--- src/rtl/r_reorder_stage.sv ---
// ---------------------------------------------------------------------------
// r_reorder_stage
//
// Purpose:
//   Puts R-channel response beats back into request order. Beats come back
//   from the downstream slaves out of order. Each beat carries the tag that
//   the AR-side allocator gave it. A beat is parked in the slot that its tag
//   selects. Beats leave strictly in ascending tag order, wrapping from
//   NSLOT-1 to 0, towards the outgoing response buffer.
//
// Ports:
//   clk        clock
//   rst        synchronous reset, active low
//   in_valid   incoming beat valid
//   in_ready   incoming beat accepted (its target slot is empty)
//   in_id      AXI ID of incoming beat
//   in_data    read data of incoming beat
//   in_resp    RRESP of incoming beat
//   in_last    RLAST of incoming beat (carried through unmodified)
//   in_tagid   order tag of incoming beat
//   out_valid  in-order beat available at the head slot
//   out_ready  downstream buffer accepts the head beat
//   out_id     released beat: AXI ID
//   out_data   released beat: read data
//   out_resp   released beat: RRESP
//   out_last   released beat: RLAST
//   out_tagid  released beat: tag (always equal to head_tag)
//   head_tag   next tag to release; the allocator uses it for its free-slot check
//   occupancy  number of slots currently held (0..NSLOT)
//   dup_err    one-cycle pulse when a beat first stalls on an occupied slot
// ---------------------------------------------------------------------------
module r_reorder_stage #(
    parameter int ID_WIDTH   = 4,
    parameter int DATA_WIDTH = 64,
    parameter int RESP_WIDTH = 2,
    parameter int TAG_WIDTH  = 4
) (
    input  logic                  clk,
    input  logic                  rst,
    input  logic                  in_valid,
    output logic                  in_ready,
    input  logic [ID_WIDTH-1:0]   in_id,
    input  logic [DATA_WIDTH-1:0] in_data,
    input  logic [RESP_WIDTH-1:0] in_resp,
    input  logic                  in_last,
    input  logic [TAG_WIDTH-1:0]  in_tagid,
    output logic                  out_valid,
    input  logic                  out_ready,
    output logic [ID_WIDTH-1:0]   out_id,
    output logic [DATA_WIDTH-1:0] out_data,
    output logic [RESP_WIDTH-1:0] out_resp,
    output logic                  out_last,
    output logic [TAG_WIDTH-1:0]  out_tagid,
    output logic [TAG_WIDTH-1:0]  head_tag,
    output logic [TAG_WIDTH:0]    occupancy,
    output logic                  dup_err
);

    localparam int NSLOT = 1 << TAG_WIDTH;
    localparam int PW    = ID_WIDTH + DATA_WIDTH + RESP_WIDTH + 1;

    // Slot payload storage. It is not reset: the occupancy bitmap alone
    // decides whether an entry means anything.
    logic [PW-1:0]        r_slot [NSLOT];
    logic [NSLOT-1:0]     r_occ;
    logic [TAG_WIDTH-1:0] r_head;
    logic [TAG_WIDTH:0]   r_occupancy;
    logic                 r_dup_err;
    logic                 r_stalled;
    logic [TAG_WIDTH-1:0] r_stall_tag;

    logic w_wr;
    logic w_rel;
    logic w_stall;

    // A beat is only accepted into an empty slot. A beat whose tag equals
    // the head that is leaving this cycle therefore waits one cycle: the
    // occupancy bit of the head is still set until the edge.
    assign in_ready = ~r_occ[in_tagid];
    assign w_wr     = in_valid & ~r_occ[in_tagid];
    assign w_stall  = in_valid & r_occ[in_tagid];
    assign w_rel    = r_occ[r_head] & out_ready;

    // The outputs depend only on registered state. There is no path from
    // in_* to out_*.
    assign out_valid = r_occ[r_head];
    assign {out_id, out_data, out_resp, out_last} = r_slot[r_head];
    assign out_tagid = r_head;
    assign head_tag  = r_head;
    assign occupancy = r_occupancy;
    assign dup_err   = r_dup_err;

    always_ff @(posedge clk) begin
        if (w_wr) begin
            r_slot[in_tagid] <= {in_id, in_data, in_resp, in_last};
        end
    end

    // Per-slot occupancy flags. A write and a release never hit the same
    // slot in one cycle: a write needs the slot empty, a release needs it
    // full.
    genvar gi;
    generate
        for (gi = 0; gi < NSLOT; gi++) begin : g_occ
            always_ff @(posedge clk) begin
                if (!rst) begin
                    r_occ[gi] <= 1'b0;
                end else if (w_wr && (in_tagid == TAG_WIDTH'(gi))) begin
                    r_occ[gi] <= 1'b1;
                end else if (w_rel && (r_head == TAG_WIDTH'(gi))) begin
                    r_occ[gi] <= 1'b0;
                end
            end
        end
    endgenerate

    always_ff @(posedge clk) begin
        if (!rst) begin
            r_head      <= '0;
            r_occupancy <= '0;
        end else begin
            if (w_rel) begin
                r_head <= r_head + 1'b1;   // natural wrap at NSLOT
            end
            case ({w_wr, w_rel})
                2'b10:   r_occupancy <= r_occupancy + 1'b1;
                2'b01:   r_occupancy <= r_occupancy - 1'b1;
                default: r_occupancy <= r_occupancy;
            endcase
        end
    end

    // dup_err fires only on the first cycle of a stall. Holding the same
    // beat on the same tag does not fire it again. Dropping in_valid or
    // changing the tag rearms it.
    always_ff @(posedge clk) begin
        if (!rst) begin
            r_dup_err   <= 1'b0;
            r_stalled   <= 1'b0;
            r_stall_tag <= '0;
        end else begin
            r_dup_err   <= w_stall & ~(r_stalled & (r_stall_tag == in_tagid));
            r_stalled   <= w_stall;
            r_stall_tag <= in_tagid;
        end
    end

endmodule

--- config.mk ---
export PLATFORM = asap7
export DESIGN_NAME = r_reorder_stage
export DESIGN_NICKNAME = d
export VERILOG_FILES = /design/src/rtl/r_reorder_stage.sv
export SDC_FILE = /design/constraint.sdc
export NUM_CORES = 1
export LEC_CHECK = 0
export ABC_AREA = 1
export BUFFER_PORTS_ARGS = -buffer_cell BUFx2_ASAP7_75t_R
export CAP_MARGIN = 10
export CORE_MARGIN = 1.5
export CORE_UTILIZATION = 53
export CORNER = TC
export CTS_BUF_LIST = BUFx8_ASAP7_75t_R
export DETAILED_ROUTE_END_ITERATION = 8
export PLACE_DENSITY = 0.76
export SYNTH_ARGS = -nofsm -noshare
export SYNTH_HDL_FRONTEND = slang
export SYNTH_SLANG_ARGS = --single-unit
--- constraint.sdc ---
# times in ps, capacitances in fF
create_clock -name clk -period 531 [get_ports clk]
set_clock_uncertainty 15 [all_clocks]
set_input_delay 53.1 -clock clk [delete_from_list [all_inputs] [get_ports clk]]
set_output_delay 53.1 -clock clk [all_outputs]
set_load 1 [all_outputs]
==> run metrics, run 1 <==
Critical Path AT 462 ps; outcome complete, but fails checks; worst vdd ir 0.00280 V; CTS tree done; Syn Nets 7037; Distinct cells, synth 29; nets 7131; asr flop ratio synth 0; failing checks slew limit; I/O pin count 166; share of cells above drive strength 1 0.177; DR pass1 iterations 5; clock tree sinks 1171; Cell Area, Synth 857 um2; gr ovfl total 0; post-synthesis sequential area ratio 0.398; Min Hold Slack 10.8 ps; ANT nets after route 0; placed cell count 6878; row count 148; cell breakdown of the critical path BUFx6f, BUFx12f, BUFx12f, AO21x1, AO21x1, AND3x1, NOR2x1, AO32x1, BUFx3; minimum clock period 530 ps; core footprint 0.00161 mm2; final worst-path cycle share 0.999; worst path required time 463 ps; Hold Fails Final Rpt 0; drt initial violations 1419; Detail Placement HPWL 10700 um; maximum fanout along the worst path 57; P per Cell Area 8990 mW/mm2; height of the die 43.2 um; WS Path Type register to output pin; Die Area 0.00187 mm2; Hold WC Path Type input port to register; RSZ-0062 raised after global routing yes; CTS max path bufs 3; max_cap viols 0; Worst R2R Start r_occ[13]; Rel. slew slack -0.480; CP endpoint kind output pin; Crit-path slowest cell DFFHQNx3; first-pass GRT wire length 31900 um; area grow syn2layout 7.56%; filler cell count 7980; largest net degree at the start of global routing 144; worst stage delay on the critical path 82 ps; I/O Buffers 165; drc violations 0; Syn Area/Cell 0.123 um2; via count 65400; fin. max-slew vios 117; final setup fails 0; most frequent cells in the layout AO21x1, NAND2x1, DFFHQNx1, OR3x1, BUFx2; Mapped Cells 6956; leakage 814 nW; Via-to-Cell Ratio 8.69; WL final 22300 um; WL/cell 2.97 um; TritonCTS buffer count 143; vias in the first global route 57300; Startpoint Class register; clock insertion delay at the later pin of the skew report 112 ps; Hold Path Origin in_data[52]; Top FF cell, synth DFFHQNx1; initial core utilization 0.534; RePlAce Congestion 0.548; die width 43.2 um; Max Freq 1890 MHz; Synth warnings 1; clock slew seen by the registers of the worst setup and hold paths 15 ps; Worst-Margin Slew 474 ps; clock root cell BUFx8; FF+latch count, synth 1171; Antenna Diode Count 0; GRT Total Usage 0.132; commonest non-fill, non-tap cell in the layout AO21x1; H-tree Lvls 4; Final Non-Filler Cells 7525
## through the flow
stage	cell area, um2	setup WS, ps	power (mW)	TNS, ps	util
global placement	842	48.7	6.08	0	0.525
floorplan	857	74.5	5.87	0	-
CTS	906	-4.11	8.25	-5.66	0.564
finish	922	0.501	8.29	0	0.574
detailed placement	842	29.3	6.11	0	0.525
global route	922	-20.3	8.50	-384	0.574
## synthesized netlist by cell type, types with 2 or more instances
master / number / area share
OAI21x1: 27 / 0.0037
OR3x1: 1054 / 0.11
AO21x1: 1602 / 0.16
OA21x2: 304 / 0.036
AND2x2: 10 / 0.0010
NAND2x2: 6 / 0.0010
NAND2x1: 1190 / 0.12
AOI21x1: 444 / 0.060
FAx1: 2 / 0.00048
BUFx4f: 5 / 0.00068
BUFx2: 620 / 0.053
NAND3x2: 3 / 0.0010
INVx1: 125 / 0.0064
INVx2: 3 / 0.00020
AND3x1: 55 / 0.0056
INVx3: 4 / 0.00034
BUFx6f: 9 / 0.0015
XNOR2x2: 5 / 0.00094
AO32x1: 71 / 0.0097
NOR2x1: 99 / 0.010
DFFHQNx1: 1171 / 0.40
NOR2x2: 8 / 0.0014
BUFx3: 120 / 0.012
NAND3x1: 14 / 0.0026
## where the power goes
group / leakage, nW / internal [mW] / switching, mW
Clock: 46.0 / 1.17 / 0.978
Combinational: 500 / 1.07 / 0.901
Sequential: 268 / 3.73 / 0.429
## layout make-up
type	instances	area [um2]	area share
sequential	1171	342	0.371
multi-input combinational	4899	452	0.490
clock buffer	180	31.5	0.0342
tap	371	10.8	0.0117
timing repair inverter	1	0.146	0.000158
inverter	132	6.87	0.00745
timing repair buffer	702	75.1	0.0815
clock inverter	69	3.72	0.00403
## worst paths after layout
check                           depth (start not counted)  slack (ps)             to
worst max register to register                         11          14  r_slot[0][33]
worst max-delay path                                    9         0.5   out_data[39]
worst min register to register                          2          46  r_slot[4][65]
worst min-delay path                                    5          11  r_slot[3][55]
## sequential cells by signal, indices dropped and copies added (netlist names), named ones only
signal and cells:
occupancy 5, head_tag 4, r_occ 16, r_stall_tag 4, dup_err 1, r_slot 1136
r_stalled 1
## critical path, delay by kind of cell (launching register included)
family	cells	cell delay, ps
buffers and inverters	4	85
AND/OR/NAND/NOR	2	29
AO/OA/AOI/OAI	3	104
flip-flops	1	82
## repair_timing
action                                   CTS  global route
endpoints found under the hold margin   1060             0
setup buffers                              5            32
gates resized for setup                   57            99
endpoints found under the setup margin    66            68
gates cloned                              10            36
pin swaps                                  4            37
hold buffers                             315             0
## cell families after synthesis
kind of cell	share of synthesized area
adder cells (fa/ha/maj)	0.000476
AND/OR/NAND/NOR	0.252
XOR/XNOR	0.000936
buffers and inverters	0.0741
AO/OA/AOI/OAI	0.274
flip-flops	0.398
## routing by layer
| layer | GRT usage | vias up | routed length [um] |
|---|---|---|---|
| M7 | 0 | - | 3 |
| M6 | 0 | 2 | 0 |
| M5 | 0.0200 | 2 | 403 |
| M4 | 0.0283 | 436 | 3250 |
| M3 | 0.271 | 5296 | 10900 |
| M2 | 0.324 | 35700 | 7760 |
| M1 | - | 24000 | - |
Note: power is estimated with default switching activity, not from simulation.
==> run 2: changes to the inputs <==
clock period = 510 ps   (was 531 ps; I/O delays follow)
==> run 2 against run 1 <==
Against the previous run: the flow finishes with violations (slew limit, setup timing); combinational power up 5%; final cell count up 0.44%; sequential power up 4%; die area unchanged; hold slack better by 1.6 ps; sequential share of layout area up 0.12 points; non-clock buffer count up 37; via count down 0.94%; count of clock-buffer cells in the layout down 19; register-to-register slack worse by 80 ps; routed wire length down 3.5%; core utilization down 0.19 points; largest power group unchanged.
==> run metrics, run 2 (synthesized netlist as in run 1, its figures left out) <==
WL M2 7600 um; pre-CTS WS 27.4 ps; vias in the first global route 57100; worst path bufs/invs 2; Antenna Diode Count 0; overall power 8.50 mW; Die Area 0.00187 mm2; RSZ-0062 raised after global routing yes; WL/cell 2.85 um; clock tree sinks 1171; Top reg by flops r_slot; fin. max-slew vios 134; minimum clock period 576 ps; max_cap viols 0; area grow syn2layout 7.21%; commonest non-fill, non-tap cell in the layout AO21x1; share of cells above drive strength 1 0.178; ANT nets after route 0; height of the die 43.2 um; I/O pin count 166; cell breakdown of the critical path NOR2x2, INVx1, AOI21x1, OAI21x1, NAND2x2, NOR3x2, NAND3x2, BUFx10, OR3x1, NAND2x1; TritonCTS buffer count 143; maximum fanout along the worst path 161; filler cell count 7942; CTS tree done; Hold Fails Final Rpt 0; WL final 21600 um; Crit-path slowest cell OR3x1; M3 Wirelength 10600 um; H-tree Lvls 4; DR pass1 iterations 4; Critical Path AT 652 ps; nets 7168; die width 43.2 um; RePlAce Congestion 0.555; routed wl M4 2900 um; final worst-path cycle share 1.13; core footprint 0.00161 mm2; worst stage delay on the critical path 92 ps; Largest register FFs 1136; final setup fails 100; outcome complete, but fails checks; gr ovfl total 0; I/O Buffers 165; fin worst setup slack -65.6 ps; GRT Total Usage 0.131; Final Non-Filler Cells 7558; Detail Placement HPWL 10800 um; drt initial violations 1394; worst path required time 587 ps; multi-input logic area 452 um2; Max Freq 1740 MHz; worst vdd ir 0.00376 V; Sequential cell area 342 um2; via count 64800; Via-to-Cell Ratio 8.57; row count 148; WS Path Type register to register; CTS max path bufs 3; P per Cell Area 9250 mW/mm2; Finished Cell Area 919 um2; most frequent cells in the layout AO21x1, NAND2x1, DFFHQNx1, OR3x1, BUFx2; CP endpoint kind register; clock insertion delay at the later pin of the skew report 109 ps; drc violations 0; failing checks slew limit, setup timing; clock slew seen by the registers of the worst setup and hold paths 16 ps; clock root cell BUFx8; largest net degree at the start of global routing 162; first-pass GRT wire length 31700 um; Core Util, Final 0.572; Worst-Margin Slew 501 ps; Post-Place Cell Area 843 um2; Rel. slew slack -0.567; Hold WC Path Type input port to register; placed cell count 6890; initial core utilization 0.534; CP top delay family simple AND/OR/NAND/NOR gates; Startpoint Class register; leakage 802 nW
==> run 2: tightest hold or removal path, cell delays in order <==
cell and delay [ps]:
BUFx2 15, BUFx2 19, BUFx2 20, BUFx2 22, OA21x2 24
==> run 2: per-stage QoR <==
stage | hold WS, ps | setup TNS (ps)
global placement | 46.9 | 0
floorplan | 43.1 | 0
finish | 12.4 | -4221
global route | 1.76 | -3848
detailed placement | 47.2 | 0
CTS | 0.286 | -51.4
==> run 2: cell type report <==
class | instances | area share
clock buffer | 161 | 0.0307
clock inverter | 84 | 0.00468
inverter | 132 | 0.00712
multi-input combinational | 4899 | 0.492
sequential | 1171 | 0.372
tap | 371 | 0.0118
timing repair buffer | 739 | 0.0819
timing repair inverter | 1 | 0.000127
==> run 2: where the power goes <==
part / switching (mW) / total [mW] / internal, mW
clock network: 1.00 / 2.10 / 1.10
registers: 0.445 / 4.33 / 3.89
logic: 0.938 / 2.06 / 1.12
==> run 2: repair_timing <==
| item | in CTS | in global routing |
|---|---|---|
| setup buffers | 13 | 32 |
| gates resized for setup | 96 | 116 |
| setup endpoints to repair | 71 | 69 |
| gates cloned | 7 | 28 |
| endpoints found under the hold margin | 1133 | 0 |
| hold buffers | 343 | 0 |
| pin swaps | 6 | 47 |
==> run 2: per-layer routing <==
layer | up-vias | global-route usage | part of all wire
M1 | 24100 | - | -
M2 | 35400 | 0.317 | 0.35
M3 | 4892 | 0.272 | 0.49
M4 | 409 | 0.0283 | 0.13
M5 | 2 | 0.0199 | 0.019
M6 | 0 | 0 | 0.00014
M7 | - | 0 | 0
==> run 2: path summary, 6_finish.rpt <==
path | slack (ps) | cells after the start | start | to
max | -66 | 10 | r_occ[10] | r_slot[4][35]
max reg2reg | -66 | 10 | r_occ[10] | r_slot[4][35]
min | 12 | 5 | in_data[20] | r_slot[11][23]
min reg2reg | 47 | 2 | r_slot[4][22] | r_slot[4][22]
==> run 3: changes to the inputs <==
PLACE_DENSITY = 0.69   (was 0.76)
==> run 3 against run 2 <==
Against the previous run: the flow still finishes with violations (slew limit, setup timing); sequential share of layout area decreased by 0.57 points; count of clock-buffer cells in the layout increased by 17; hold slack got worse by 0.45 ps; flip-flop and latch count unchanged.
==> run metrics, run 3 (synthesized netlist as in run 1, its figures left out) <==
Finished Cell Area 933 um2; height of the die 43.2 um; core footprint 0.00161 mm2; maximum fanout along the worst path 8; Top reg by flops r_slot; I/O Buffers 165; final setup fails 5; gr ovfl total 0; M3 Wirelength 11200 um; Startpoint Class register; vias in the first global route 57500; worst reg-to-reg path cell count 10; worst vdd ir 0.00275 V; Worst-Margin Slew 322 ps; row count 148; CTS tree done; pre-CTS WS 14.7 ps; Hold Path Origin in_data[36]; Final Non-Filler Cells 7643; worst path required time 444 ps; Antenna Diode Count 0; Critical Path AT 447 ps; largest net degree at the start of global routing 138; final worst-path cycle share 1.01; WL M2 8210 um; CTS max path bufs 3; WS Path Type register to output pin; routed wl M4 2920 um; placed cell count 6933; GRT Total Usage 0.140; outcome complete, but fails checks; Hold Fails Final Rpt 0; ANT nets after route 0; Die Area 0.00187 mm2; area grow syn2layout 8.88%; Worst R2R Start r_occ[15]; Max Freq 1950 MHz; R2R Setup Slk 26 ps; fin. max-slew vios 7; I/O pin count 166; most frequent cells in the layout AO21x1, NAND2x1, DFFHQNx1, OR3x1, BUFx2; drt initial violations 1485; clock tree sinks 1171; Hold Path End r_slot[15][39]; CP endpoint kind output pin; via count 65300; share of cells above drive strength 1 0.189; WL final 22800 um; leakage 838 nW; initial core utilization 0.534; clock root cell BUFx8; DR pass1 iterations 4; Hold WC Path Type input port to register; Largest register FFs 1136; H-tree Lvls 4; nets 7250; fin worst setup slack -3.40 ps; TritonCTS buffer count 145; RSZ-0062 raised after global routing yes; RePlAce Congestion 0.556; Hold Path Stages 5; Post-Place Cell Area 848 um2; commonest non-fill, non-tap cell in the layout AO21x1; Rel. slew slack -0.00632; drc violations 0; P per Cell Area 9240 mW/mm2; clock insertion delay at the later pin of the skew report 108 ps; die width 43.2 um; Critical R2R Capture r_slot[1][26]; Detail Placement HPWL 11600 um; failing checks slew limit, setup timing; Via-to-Cell Ratio 8.54; minimum clock period 513 ps; first-pass GRT wire length 33200 um; clock slew seen by the registers of the worst setup and hold paths 16 ps; WL/cell 2.98 um; max_cap viols 0
## run 3: metal layers
metal,share of wire,GRT usage,up-vias
M4,0.13,0.0309,431
M1,-,-,24200
M5,0.018,0.0206,2
M2,0.36,0.337,35900
M7,0,0,-
M6,0,0,0
M3,0.49,0.290,4684
## run 3: critical path, cell delays in order, from the launching register on
cell	delay (ps)
DFFHQNx3	90
BUFx6f	34
BUFx16f	25
BUFx16f	32
BUFx12f	19
AO21x1	19
AO21x1	22
AND3x1	18
NOR2x1	10
AO32x1	31
BUFx3	20
## run 3: cell type report
type | instances | area [um2]
repair inverters | 1 | 0.0875
repair buffers | 819 | 87.3
clock inverters | 72 | 3.66
inverters | 132 | 6.53
multi-input cells | 4899 | 452
fillers | 8304 | 672
clock buffers | 178 | 31.1
well taps | 371 | 10.8
flip-flops and latches | 1171 | 342
## run 3: timing repair
item	in CTS	in global routing
hold buffers	340	0
gates cloned	38	22
setup buffers	39	22
resized for setup	186	56
hold endpoints to repair	1123	0
endpoints found under the setup margin	71	71
pin swaps	38	57
## run 3: power by group
group          internal (mW)  leakage [nW]  switching (mW)  total [mW]
clock                   1.20          45.2            1.01        2.22
combinational           1.13           524           0.943        2.08
sequential              3.89           268           0.444        4.33
total                   6.23           838            2.40        8.63
## run 3: worst max path at each step
| stage | cells after the start | slack, ps | endpoint | startpoint |
|---|---|---|---|---|
| after floorplan | 17 | 54 | occupancy[3] | head_tag[0] |
| after global placement | 14 | 19 | r_slot[7][69] | in_tagid[0] |
| after detailed placement | 14 | 15 | r_slot[7][64] | in_tagid[0] |
| after CTS | 10 | -9 | out_data[46] | register |
| after global routing | 10 | -17 | out_data[42] | register |
| final | 10 | -3 | out_data[42] | register |
## run 3: per-stage QoR
stage               hold WS [ps]   util  power (mW)  TNS (ps)
floorplan                   43.1      -        6.12         0
global placement            46.1  0.528        6.35         0
detailed placement          46.5  0.528        6.38         0
CTS                        0.101  0.577        8.61      -136
global route                2.39  0.581        8.86      -596
finish                      11.9  0.581        8.63     -8.68
